**src/rtl/alu_issue_ctrl.sv**
```systemverilog
// Issue controller for a combinational 8-bit ALU: registers one command, waits WAIT_CYCLES, captures the result.
// Optional feature macro CARRY_CHAIN_EN adds a carry flag usable as the carry-in of the next command.
module alu_issue_ctrl #(
    parameter int unsigned WAIT_CYCLES = 1
) (
    input  logic         clk,
    input  logic         rst,
    input  logic         cmd_valid,
    output logic         cmd_ready,
    input  logic [2:0]   cmd_op,
    input  logic [7:0]   cmd_a,
    input  logic [7:0]   cmd_b,
    input  logic         cmd_cin,
    input  logic         cmd_chain,
    output logic [119:0] alu_oper,
    output logic [7:0]   alu_a,
    output logic [7:0]   alu_b,
    output logic         alu_c_in,
    input  logic [7:0]   alu_sum,
    input  logic         alu_c_out,
    output logic         rsp_valid,
    input  logic         rsp_ready,
    output logic [7:0]   rsp_data,
    output logic         rsp_carry,
    output logic [1:0]   dbg_state
);

    // Handshakes: a transfer happens on a rising edge where valid and ready are both 1.
    // cmd_ready is 1 only in IDLE; rsp_valid stays 1 with stable data until rsp_ready is sampled 1.

    typedef enum logic [1:0] {
        S_IDLE = 2'd0,
        S_WAIT = 2'd1,
        S_RESP = 2'd2
    } state_t;

    localparam logic [3:0] WAIT_LD = 4'(WAIT_CYCLES);

    state_t         state_q, state_d;
    logic [3:0]     cnt_q, cnt_d;
    logic [119:0]   alu_oper_q, alu_oper_d;
    logic [7:0]     alu_a_q, alu_a_d;
    logic [7:0]     alu_b_q, alu_b_d;
    logic           alu_c_in_q, alu_c_in_d;
    logic           rsp_valid_q, rsp_valid_d;
    logic [7:0]     rsp_data_q, rsp_data_d;
    logic           rsp_carry_q, rsp_carry_d;
    logic           cin_sel;

    function automatic logic [119:0] op_string(input logic [2:0] op);
        logic [119:0] s;
        case (op)
            3'd0:    s = "and";
            3'd1:    s = "subtract";
            3'd2:    s = "subtract_a";
            3'd3:    s = "or_ab";
            3'd4:    s = "and_ab";
            3'd5:    s = "not_ab";
            3'd6:    s = "exor";
            default: s = "exnor";
        endcase
        return s;
    endfunction

`ifdef CARRY_CHAIN_EN
    logic carry_q, carry_d;
    logic upd_q, upd_d;
    assign cin_sel = cmd_chain ? carry_q : cmd_cin;
`else
    logic unused_chain;
    assign unused_chain = cmd_chain;
    assign cin_sel      = cmd_cin;
`endif

    always_comb begin
        state_d     = state_q;
        cnt_d       = cnt_q;
        alu_oper_d  = alu_oper_q;
        alu_a_d     = alu_a_q;
        alu_b_d     = alu_b_q;
        alu_c_in_d  = alu_c_in_q;
        rsp_valid_d = rsp_valid_q;
        rsp_data_d  = rsp_data_q;
        rsp_carry_d = rsp_carry_q;
`ifdef CARRY_CHAIN_EN
        carry_d     = carry_q;
        upd_d       = upd_q;
`endif
        case (state_q)
            S_IDLE: begin
                if (cmd_valid) begin
                    alu_oper_d = op_string(cmd_op);
                    alu_a_d    = cmd_a;
                    alu_b_d    = cmd_b;
                    alu_c_in_d = cin_sel;
                    cnt_d      = WAIT_LD;
                    state_d    = S_WAIT;
`ifdef CARRY_CHAIN_EN
                    upd_d      = (cmd_op <= 3'd2);
`endif
                end
            end
            S_WAIT: begin
                cnt_d = cnt_q - 4'd1;
                if (cnt_q == 4'd1) begin
                    rsp_data_d  = alu_sum;
                    rsp_carry_d = alu_c_out;
                    rsp_valid_d = 1'b1;
                    state_d     = S_RESP;
`ifdef CARRY_CHAIN_EN
                    // Only the arithmetic opcodes own the carry flag.
                    if (upd_q) carry_d = alu_c_out;
`endif
                end
            end
            S_RESP: begin
                if (rsp_ready) begin
                    rsp_valid_d = 1'b0;
                    state_d     = S_IDLE;
                end
            end
            default: state_d = S_IDLE;
        endcase
    end

    always_ff @(posedge clk or posedge rst) begin
        if (rst) begin
            state_q     <= S_IDLE;
            cnt_q       <= 4'd0;
            alu_oper_q  <= 120'b0;
            alu_a_q     <= 8'd0;
            alu_b_q     <= 8'd0;
            alu_c_in_q  <= 1'b0;
            rsp_valid_q <= 1'b0;
            rsp_data_q  <= 8'd0;
            rsp_carry_q <= 1'b0;
`ifdef CARRY_CHAIN_EN
            carry_q     <= 1'b0;
            upd_q       <= 1'b0;
`endif
        end else begin
            state_q     <= state_d;
            cnt_q       <= cnt_d;
            alu_oper_q  <= alu_oper_d;
            alu_a_q     <= alu_a_d;
            alu_b_q     <= alu_b_d;
            alu_c_in_q  <= alu_c_in_d;
            rsp_valid_q <= rsp_valid_d;
            rsp_data_q  <= rsp_data_d;
            rsp_carry_q <= rsp_carry_d;
`ifdef CARRY_CHAIN_EN
            carry_q     <= carry_d;
            upd_q       <= upd_d;
`endif
        end
    end

    // Gated by rst so nothing can be offered while reset is held.
    assign cmd_ready = (state_q == S_IDLE) && !rst;
    assign alu_oper  = alu_oper_q;
    assign alu_a     = alu_a_q;
    assign alu_b     = alu_b_q;
    assign alu_c_in  = alu_c_in_q;
    assign rsp_valid = rsp_valid_q;
    assign rsp_data  = rsp_data_q;
    assign rsp_carry = rsp_carry_q;
    assign dbg_state = state_q;

endmodule

```
**config.mk**
```make
export PLATFORM = ihp-sg13g2
export DESIGN_NAME = alu_issue_ctrl
export DESIGN_NICKNAME = d
export VERILOG_FILES = /design/src/rtl/alu_issue_ctrl.sv
export SDC_FILE = /design/constraint.sdc
export NUM_CORES = 1
export LEC_CHECK = 0
export BUFFER_PORTS_ARGS = -buffer_cell sg13g2_buf_1
export CELL_PAD_IN_SITES_DETAIL_PLACEMENT = 1
export CELL_PAD_IN_SITES_GLOBAL_PLACEMENT = 1
export CORE_ASPECT_RATIO = 0.6
export CORE_UTILIZATION = 35
export DETAILED_ROUTE_END_ITERATION = 10
export PLACE_DENSITY = 0.8
export SETUP_SLACK_MARGIN = 0.1
export SLEW_MARGIN = 30
export SYNTH_ARGS = -nofsm -noshare
export SYNTH_HDL_FRONTEND = slang
export SYNTH_SLANG_ARGS = --single-unit
```
**constraint.sdc**
```tcl
create_clock -name clk -period 1.73 [get_ports clk]
set_input_delay 0.0865 -clock clk [delete_from_list [all_inputs] [get_ports clk]]
set_output_delay 0.0865 -clock clk [all_outputs]
set_load 0.01 [all_outputs]
```
# [Word level (Yosys, flattened, before mapping)]
# Index checks and enable logic that the tools add are counted.
[classes] muxes=10 n_eq_ne=12 n_addsub=1 reduce_logical=11
[op_table] op="79-bit case mux with 7 select lines" n=1
[op_table] op="3-bit == test, second input constant" n=3
[op_table] op="4-bit case mux with 2 select lines" n=1
[op_table] op="3-bit by 2-bit == test with 1-bit output, second input constant" n=2
[op_table] op="2-bit 2-to-1 mux" n=3
[op_table] op="2-bit inequality test, second input constant" n=3
[op_table] op="2-bit case mux with 3 select lines" n=1
[op_table] op="2-bit AND reduction" n=3
[op_table] op="3-bit AND reduction" n=2
[op_table] op="4-bit by 1-bit == test with 1-bit output, second input constant" n=1
[op_table] op="4-bit 2-to-1 mux" n=1
[op_table] op="2-bit nonzero test" n=2
[op_table] op="4-bit by 1-bit subtractor with 4-bit output, second input constant" n=1
[op_table] op="3-bit by 1-bit == test with 1-bit output, second input constant" n=1
[op_table] op="3-bit logical NOT" n=1
[op_table] op="2-bit by 1-bit == test with 1-bit output, second input constant" n=1
[op_table] op="2-bit == test, second input constant" n=1
[op_table] op="2-bit logical NOT" n=1
[op_table] op="1-bit 2-to-1 mux" n=2
[op_table] op="1-bit case mux with 2 select lines" n=1
[op_table] op="1-bit logical AND" n=1
[op_table] op="1-bit logical NOT" n=1
[word_totals] wordCells=43 regBits=153

# [Longest topological paths before layout]
# Gate-level depths: netlist (run 1).
[depth] ltp_word=3 ltp_mapped=5 mapped_depth_nobuf=3

# [Worst setup path before layout (run 1)]
# No wires, ideal clock.
[synth_path] path_kind="register to register" from="register state_q[1], in the netlist dbg_state[1]" to="register alu_oper_q[77], in the netlist alu_oper[77]" synth_period_minus_slack_ns=0.911 t_arrival_ns=0.788 setup_slack_ns=0.819 required_ns=1.607 stages_incl_launch_ff=6 n_path_buf=2 path_cell_list="dfrbpq_1 -> nor2_2 -> nand2_1 -> buf_4 -> buf_4 -> mux2_1"
[synth_between] elab_chain_cells=2
[synth_lines] element="start, declared" line="39" text="state_t state_q, state_d;"
[synth_lines] element="start signal, assigned" line="142" text="state_q <= state_d;"
[synth_lines] element="2-bit logical NOT" line="89" text="case (state_q)"
[synth_lines] element="2-bit AND reduction (no source line)"
[synth_lines] element="end signal, assigned" line="144" text="alu_oper_q <= alu_oper_d;"
[synth_lines] element="end, declared" line="41" text="logic [119:0] alu_oper_q, alu_oper_d;"
# Every way passes these cells.
# A chain may end at the register's enable or synchronous reset.

# [Worst setup path after layout (run 1)]
[layout_path] from="register cnt_q[1]" to="register rsp_carry_q, in the netlist rsp_carry"
[layout_between] elab_chain_cells=2
[layout_lines] element="start, declared" line="40" text="logic [3:0] cnt_q, cnt_d;"
[layout_lines] element="start signal, assigned" line="143" text="cnt_q <= cnt_d;"
[layout_lines] element="4-bit by 1-bit == test with 1-bit output" line="105" text="if (cnt_q == 4'd1) begin"
[layout_lines] element="2-bit AND reduction (no source line)"
[layout_lines] element="end signal, assigned" line="150" text="rsp_carry_q <= rsp_carry_d;"
[layout_lines] element="end, declared" line="47" text="logic rsp_carry_q, rsp_carry_d;"
# Every way passes these cells.

==> impl_metrics.yaml, run 1 <==
status:
  status: "finished with violations"
  violations: "max-fanout violations"
floorplan:
  rows: 25
  nWellTaps: 0
  core_area_um2: 15100
  initial_core_util_pct: 35.7
  die_area_um2: 25500
  die_h_um: 131
  io_pins: 184
  die_x_um: 195
timing:
  worst_hold_slack_ns: 0.0256
  fin_skew_ns: 0.00701
  finalSetupViolCount: 0
  drv_fanout: 1
  post-route-min-period_ns: 1.23
  maxSlewViolCount: 0
  slew-limit-headroom_pct: 90.4
  hold_viol_final: 0
  setup_tns_ns: 0
  rsz0062_at_grt: "no"
  worst_pin_slew_ns: 0.242
  final.period_utilization_pct: 71.2
  max_freq_ghz: 0.812
layout:
  diodes: 0
  syn_to_final_growth_pct: 35.3
  layout-drive-gt1-share_pct: 5.52
  final_cell_count_no_fill: 435
  mostFrequentLayoutCell: "buf_1"
  final_cell_mix: "buf_1 (148), dfrbpq_1 (61), tielo (59), mux2_1 (53), dlygate4sd3_1 (25)"
  fin_area_um2: 7270
  regArea_um2: 2990
  fillers: 997
  multi_input_area_um2: 1540
  fin_nets: 468
critical_path:
  worstPathRequired_ns: 1.90
  worst-path-max-fanout: 8
  arrival_ns: 1.40
  startpoint_type: "flop"
  path_class: "reg2reg"
  cpPeakStageDelay_ns: 0.28
  slowest_stage: "buf_1"
  endpoint_kind: "flop"
  path_buf_inv: 1
  cp_top_family: "simple AND/OR/NAND/NOR gates"
  crit_path_cell_trace: "or2_1 > nor4_2 > buf_1 > mux2_1"
drt:
  dr.pass1.iters: 4
  drt-initial-drc-count: 59
  wl_mm: 12.7
  num_vias: 2073
  viasPerCell: 4.77
  antenna_left: 0
  drcViolationCount: 0
  wl_metal2_mm: 7.23
  wl_per_cell_um: 29.3
  dr_wl_metal3_mm: 5.50
  route.metal4.wl_um: 6
power:
  powerDensity_nw_per_um2: 924
  power_leakage_nw: 504
  worst_ir_drop_vdd_uv: 8990
clock_network:
  clk_latency_ns: 0.29
  cts.sinks: 61
  cts_hold_buf: 24
  ctsHtreeMaxLevel: 4
  cts_setup_buffers: 0
  cts_tree: "done"
  clockBufferDepth: 2
  root_buffer: "buf_8"
  cts_buffers: 17
  cts_resized: 0
  clk_pin_slew_ns: 0.03
synthesis:
  syn-cell-area_um2: 5370
  synth.avg_cell_area_um2: 18.9
  ys_types: 27
  synthCells: 285
  yosys_register_bits: 61
  yosysWarnings: 1
  ys_seq_area_share_pct: 55.6
global_routing:
  antenna_found_initial: 0
  grt_pass1_vias: 2320
  grt_pass1_wl_mm: 18.4
  grt.overflow.total: 0
  grt_use_total_pct: 6.55
  grt_max_degree: 17
run:
  drv_cap: 0
place:
  dp_hpwl_mm: 9.77
  post_dp_cell_area_um2: 6090
  gp_congestion: 0.567
  dp_cells: 390
  port_buffers: 123
hold_path:
  worstHoldPathType: "in2reg"
==> synth_stat cells, drive strengths merged <==
cell / count / area share [%]
a21o: 4 / 0.95
a21oi: 5 / 0.84
and2: 3 / 0.51
and3: 1 / 0.24
buf: 102 / 15
dfrbpq: 61 / 56
inv: 7 / 0.71
mux2: 54 / 18
nand2: 10 / 1.4
nand2b: 4 / 0.68
nand3: 1 / 0.17
nor2: 11 / 1.6
nor2b: 1 / 0.17
nor3: 3 / 0.51
nor4: 1 / 0.41
o21ai: 10 / 1.7
or2: 3 / 0.54
or3: 1 / 0.27
or4: 1 / 0.30
tielo: 1 / 0.14
xnor2: 1 / 0.27
==> state kept, by name, summed over array words and instances, names as in the netlist <==
register   flops
alu_a          8
alu_b          8
alu_c_in       1
alu_oper      28
cnt_q          4
dbg_state      2
rsp_carry      1
rsp_data       8
rsp_valid      1
==> per-layer routing <==
layer / GRT usage, % / share of wire (%) / vias up
Metal1: - / - / 1137
Metal2: 16.7 / 57 / 930
Metal3: 10.3 / 43 / 6
Metal4: 0 / 0.047 / 0
Metal5: 0 / 0 / -
==> worst reg2reg max path, delay by kind of cell (launching register included) <==
kind	cells	stage delay, ns
flops	1	0.21
simple gates	2	0.39
mux	1	0.23
buf+inv	1	0.28
==> path summary, 6_finish.rpt <==
kind	from	endpoint	slack (ns)	cells past startpoint
min reg2reg	rsp_valid	rsp_valid	0.31	1
max reg2reg	cnt_q[1]	rsp_carry	0.50	4
max	cnt_q[1]	rsp_carry	0.50	4
min	alu_c_out	rsp_carry	0.03	2
max in group asynchronous	rst	alu_oper[40]	1.07	4
min in group asynchronous	rst	rsp_data[6]	0.12	2
==> layout make-up <==
type                       count  area share (%)
clock inverter                 3           0.225
timing repair buffer         174            20.7
multi-input combinational    114            21.2
tie                           59            5.89
sequential                    61            41.1
inverter                       7           0.524
clock buffer                  17            10.3
==> power breakdown <==
group / internal, W / switching [W]
Combinational: 0.000863 / 0.000836
Sequential: 0.00283 / 0.000289
Clock: 0.00138 / 0.000511
==> stage by stage <==
stage	util, %	worst slack (ns)	power, W
CTS	48.2	0.476	0.00678
finish	48.3	0.499	0.00671
floorplan	-	0.365	0.00420
detailed placement	40.5	0.511	0.00480
global placement	40.5	0.570	0.00475
global route	48.3	0.398	0.00705
==> kinds of logic (layout without fill, tap and decap cells) <==
kind of cell	after synthesis	in the layout	synth area share, %
buffers and inverters	109	201	15.5
other	1	59	0.135
AND/OR/NAND/NOR	40	40	6.69
multiplexers	54	54	18.3
XOR/XNOR	1	1	0.270
AO/OA/AOI/OAI	19	19	3.48
flip-flops	61	61	55.6
Note: power is estimated with default switching activity, not from simulation.
==> run 2: changes to the inputs <==
==> constraint.sdc (replaced) <==
create_clock -name clk -period 1.2 [get_ports clk]
set_input_delay 0.06 -clock clk [delete_from_list [all_inputs] [get_ports clk]]
set_output_delay 0.06 -clock clk [all_outputs]
set_load 0.01 [all_outputs]
==> run 2 against run 1 <==
- the flow still finishes with violations (max-fanout violations)
- worst hold slack gained 0.012 ns
- wire length is 0.96% higher
- largest power group unchanged
- highest routed layer unchanged
- clock power is 44% higher
- critical endpoint is now rsp_data[4]
- utilization is 0.67 points higher
- register-to-register slack lost 0.35 ns
==> impl_metrics.yaml, run 2 (synthesis gave the netlist of run 1 again) <==
critical_path:
  arrival_ns: 1.22
  startpoint_type: "flop"
  worst-path-max-fanout: 8
  worstPathRequired_ns: 1.37
  path_class: "reg2reg"
  crit_path_cell_trace: "nand2_1 > nor4_2 > buf_2 > buf_8 > mux2_1"
  slowest_stage: "dfrbpq_1"
  endpoint_kind: "flop"
  cpPeakStageDelay_ns: 0.26
timing:
  hold_viol_final: 0
  setup_tns_ns: 0
  fin_ws_ns: 0.144
  post-route-min-period_ns: 1.06
  maxSlewViolCount: 0
  worst_pin_slew_ns: 0.232
  worst_hold_slack_ns: 0.0372
  slew-limit-headroom_pct: 90.7
  fin_skew_ns: 0.00435
  max_freq_ghz: 0.947
  rsz0062_at_grt: "no"
  final.period_utilization_pct: 88.0
  drv_fanout: 1
  finalSetupViolCount: 0
power:
  p_switching_w: 0.00238
  power_leakage_nw: 503
  combPwrFrac_pct: 25.9
  seq_power_share_pct: 46.2
  swShare_pct: 24.4
  power_w: 0.00975
  worst_ir_drop_vdd_uv: 11100
  power.internal_w: 0.00737
  powerDensity_nw_per_um2: 1320
  clock_power_share_pct: 28.0
layout:
  final_cell_count_no_fill: 441
  fillers: 970
  layout-drive-gt1-share_pct: 7.26
  final_cell_mix: "buf_1 (146), dfrbpq_1 (61), tielo (59), mux2_1 (53), dlygate4sd3_1 (26)"
  mostFrequentLayoutCell: "buf_1"
  syn_to_final_growth_pct: 37.2
  diodes: 0
  largest_register_ffs: 28
  fin_nets: 474
floorplan:
  die_x_um: 195
  nWellTaps: 0
  die_area_um2: 25500
  initial_core_util_pct: 35.7
  rows: 25
  io_pins: 184
  die_h_um: 131
  core_area_um2: 15100
clock_network:
  clk_latency_ns: 0.29
  clockBufferDepth: 2
  cts.sinks: 61
  ctsHtreeMaxLevel: 4
  root_buffer: "buf_8"
  cts_tree: "done"
  cts_buffers: 17
  clk_pin_slew_ns: 0.03
place:
  gp_congestion: 0.561
  port_buffers: 123
  dp_cells: 392
  dp_hpwl_mm: 10.0
  pre_cts_slack_ns: 0.0771
drt:
  drt-initial-drc-count: 93
  wl_mm: 12.9
  wl_per_cell_um: 29.1
  antenna_left: 0
  num_vias: 2122
  dr.pass1.iters: 4
  viasPerCell: 4.81
  drcViolationCount: 0
global_routing:
  grt.overflow.total: 0
  grt_pass1_vias: 2314
  grt_use_total_pct: 6.57
  grt_max_degree: 17
  grt_pass1_wl_mm: 18.5
  antenna_found_initial: 0
status:
  status: "finished with violations"
  violations: "max-fanout violations"
hold_path:
  worstHoldPathType: "in2reg"
run:
  drv_cap: 0
[run 2: changes by cell type in the layout (fill, tap and decap cells not counted)]
cell           delta
buf_2             +4
buf_1             -2
buf_8             +2
buf_4             +1
dlygate4sd3_1     +1
inv_1             -1
inv_2             +1
[run 2: power groups by stage]
stage / clock network (W) / registers, W / logic, W
detailed placement: 0 / 0.00452 / 0.00245
global placement: 0 / 0.00448 / 0.00238
finish: 0.00273 / 0.00450 / 0.00253
floorplan: 0 / 0.00461 / 0.00144
CTS: 0.00277 / 0.00451 / 0.00252
global route: 0.00285 / 0.00460 / 0.00274
[run 2: path summary, 6_finish.rpt]
check	end	start	cells past startpoint	slack, ns
max	rsp_data[4]	dbg_state[0]	5	0.14
min	dbg_state[1]	rsp_ready	3	0.04
max reg2reg	rsp_data[4]	dbg_state[0]	5	0.14
min reg2reg	rsp_valid	rsp_valid	1	0.31
max in group asynchronous	cnt_q[3]	rst	4	0.72
min in group asynchronous	alu_oper[28]	rst	2	0.07
[run 2: area by class of cell]
cell class | instances | area [um^2] | share of cell area, %
Sequential cell | 61 | 2990 | 40.5
Timing Repair Buffer | 180 | 1610 | 21.8
Multi-Input combinational cell | 114 | 1540 | 20.9
Clock buffer | 17 | 749 | 10.2
Tie cell | 59 | 428 | 5.81
Inverter | 7 | 39.9 | 0.542
Clock inverter | 3 | 16.3 | 0.222
[run 2: through the flow]
stage / instance area (um^2) / util, %
finish: 7370 / 48.9
global route: 7370 / 48.9
CTS: 7340 / 48.8
detailed placement: 6150 / 40.9
global placement: 6150 / 40.9
floorplan: 5800 / -
[run 2: per-layer routing]
| metal | wire [um] | global-route usage (%) | vias to the layer above |
|---|---|---|---|
| Metal1 | - | - | 1152 |
| Metal2 | 7330 | 16.9 | 959 |
| Metal3 | 5480 | 10.2 | 11 |
| Metal4 | 41 | 0 | 0 |
| Metal5 | 0 | 0 | - |
[run 2: critical path, delay by kind of cell, from the launching register on]
kind                   cells  cell delay (ns)
multiplexers               1             0.17
AND/OR/NAND/NOR            2             0.28
buffers and inverters      2             0.23
flip-flops                 1             0.26
[run 2: timing repair]
action,in CTS,in global routing
hold buffers,26,0
hold endpoints to repair,26,0
endpoints found under the setup margin,8,16
pin swaps,0,1
setup buffers,0,3
cloned,0,0
resized for setup,1,1
==> run 3: changes to the inputs <==
--- a/config.mk
+++ b/config.mk
@@ -9,9 +9,10 @@
 export CELL_PAD_IN_SITES_DETAIL_PLACEMENT = 1
 export CELL_PAD_IN_SITES_GLOBAL_PLACEMENT = 1
 export CORE_ASPECT_RATIO = 0.6
-export CORE_UTILIZATION = 35
+export CORE_UTILIZATION = 36
+export CTS_BUF_LIST = sg13g2_buf_4
 export DETAILED_ROUTE_END_ITERATION = 10
-export PLACE_DENSITY = 0.8
+export PLACE_DENSITY_LB_ADDON = 0.1
 export SETUP_SLACK_MARGIN = 0.1
 export SLEW_MARGIN = 30
 export SYNTH_ARGS = -nofsm -noshare
==> run 3 against run 2 <==
- the run still ends with max-fanout violations unresolved
- sequential power about the same
- non-clock buffer count unchanged
- worst hold slack worse by 0.0062 ns
- global-route usage up 0.068 points
- final cell count unchanged
- clock skew down 0.00085 ns
- combinational power down 2%
- largest cell class unchanged
==> impl_metrics.yaml, run 3 (synthesis gave the netlist of run 1 again) <==
status:
  status: "finished with violations"
  violations: "max-fanout violations"
floorplan:
  die_area_um2: 25000
  io_pins: 184
  die_h_um: 130
  core_area_um2: 14300
  die_x_um: 193
  initial_core_util_pct: 37.6
  nWellTaps: 0
  rows: 24
drt:
  antenna_left: 0
  wl_per_cell_um: 27.8
  drcViolationCount: 0
  num_vias: 2118
  drt-initial-drc-count: 76
  wl_mm: 12.3
  dr.pass1.iters: 4
  viasPerCell: 4.80
timing:
  fin_ws_ns: 0.163
  worst_hold_slack_ns: 0.0310
  post-route-min-period_ns: 1.04
  rsz0062_at_grt: "yes"
  slew-limit-headroom_pct: 90.2
  drv_fanout: 1
  fin_skew_ns: 0.00350
  final.period_utilization_pct: 86.4
  setup_tns_ns: 0
  hold_viol_final: 0
  finalSetupViolCount: 0
  worst_pin_slew_ns: 0.245
  max_freq_ghz: 0.965
  maxSlewViolCount: 0
critical_path:
  path_class: "reg2reg"
  cpPeakStageDelay_ns: 0.26
  arrival_ns: 1.20
  startpoint_type: "flop"
  worst-path-max-fanout: 7
  crit_path_cell_trace: "nand2_1 > nor4_2 > buf_2 > mux2_1"
  path_buf_inv: 1
  worstPathRequired_ns: 1.36
  endpoint_kind: "flop"
  cp_top_family: "simple AND/OR/NAND/NOR gates"
  slowest_stage: "dfrbpq_1"
global_routing:
  grt_use_total_pct: 6.63
  antenna_found_initial: 0
  grt.overflow.total: 0
  grt_pass1_wl_mm: 18.2
  grt_pass1_vias: 2452
  grt_max_degree: 17
clock_network:
  clk_pin_slew_ns: 0.04
  cts_buffers: 17
  root_buffer: "buf_4"
  ctsHtreeMaxLevel: 4
  cts.sinks: 61
  cts_tree: "done"
  clockBufferDepth: 2
  clk_latency_ns: 0.28
power:
  powerDensity_nw_per_um2: 1160
  worst_ir_drop_vdd_uv: 8460
  power_leakage_nw: 465
layout:
  final_util_pct: 48.1
  diodes: 0
  final_cell_mix: "buf_1 (142), dfrbpq_1 (61), tielo (59), mux2_1 (53), dlygate4sd3_1 (26)"
  syn_to_final_growth_pct: 27.8
  largest_register_ffs: 28
  fin_nets: 474
  mostFrequentLayoutCell: "buf_1"
  layout-drive-gt1-share_pct: 8.39
place:
  gp_congestion: 0.526
  dp_hpwl_mm: 9.91
  port_buffers: 123
  pre_cts_slack_ns: 0.0832
run:
  drv_cap: 0
hold_path:
  worstHoldPathType: "in2async"
[run 3: cell types whose count changed in the layout (fill, tap and decap cells not counted)]
cell and delta:
nand2_1 -1, buf_8 -3, nand2_2 +1, buf_1 -4, buf_16 -16, buf_4 +20, buf_2 +3
[run 3: timing repair]
action | 4_1_cts | 5_1_grt
gates resized for setup | 1 | 2
hold buffers | 26 | 0
setup buffers | 2 | 1
setup endpoints to repair | 9 | 13
endpoints found under the hold margin | 26 | 0
pin swaps | 1 | 1
[run 3: worst reg2reg max path: cells and delay by family, from the launching register on]
family / cells / stage delay [ns]
simple gates: 2 / 0.32
buf+inv: 1 / 0.16
mux: 1 / 0.17
flops: 1 / 0.26
[run 3: cell type report]
type	count	area (um^2)
timing repair buffer	180	1600
tie	59	428
clock buffer	17	247
inverter	7	39.9
fill	971	7420
clock inverter	3	16.3
multi-input combinational	114	1550
sequential	61	2990
[run 3: report_power, final]
| part | switching [W] | internal (W) |
|---|---|---|
| Sequential | 0.000396 | 0.00407 |
| Clock | 0.000465 | 0.000521 |
| Combinational | 0.00119 | 0.00129 |
[run 3: metrics by stage]
step	total power [W]	instances	instance area, um^2
after detailed placement	0.00697	392	6150
final	0.00794	441	6870
after global placement	0.00692	392	6150
after CTS	0.00805	440	6850
after global routing	0.00844	441	6870
after floorplan	0.00605	343	5800
[run 3: final timing paths]
path	start	endpoint	slack, ns	cells past startpoint
max in group asynchronous	rst	alu_a[2]	0.74	4
min in group clk	rsp_ready	dbg_state[1]	0.04	3
setup / recovery	cnt_q[0]	rsp_data[3]	0.16	4
hold / removal	rst	cnt_q[3]	0.03	2
setup reg to reg	cnt_q[0]	rsp_data[3]	0.16	4
hold reg to reg	rsp_data[4]	rsp_data[4]	0.32	1
[run 3: layer usage]
metal / GRT usage (%) / vias up / routed length [um]
Metal5: 0 / - / 0
Metal4: 0 / 0 / 7
Metal3: 12.0 / 2 / 6190
Metal2: 14.8 / 965 / 6080
Metal1: - / 1151 / -
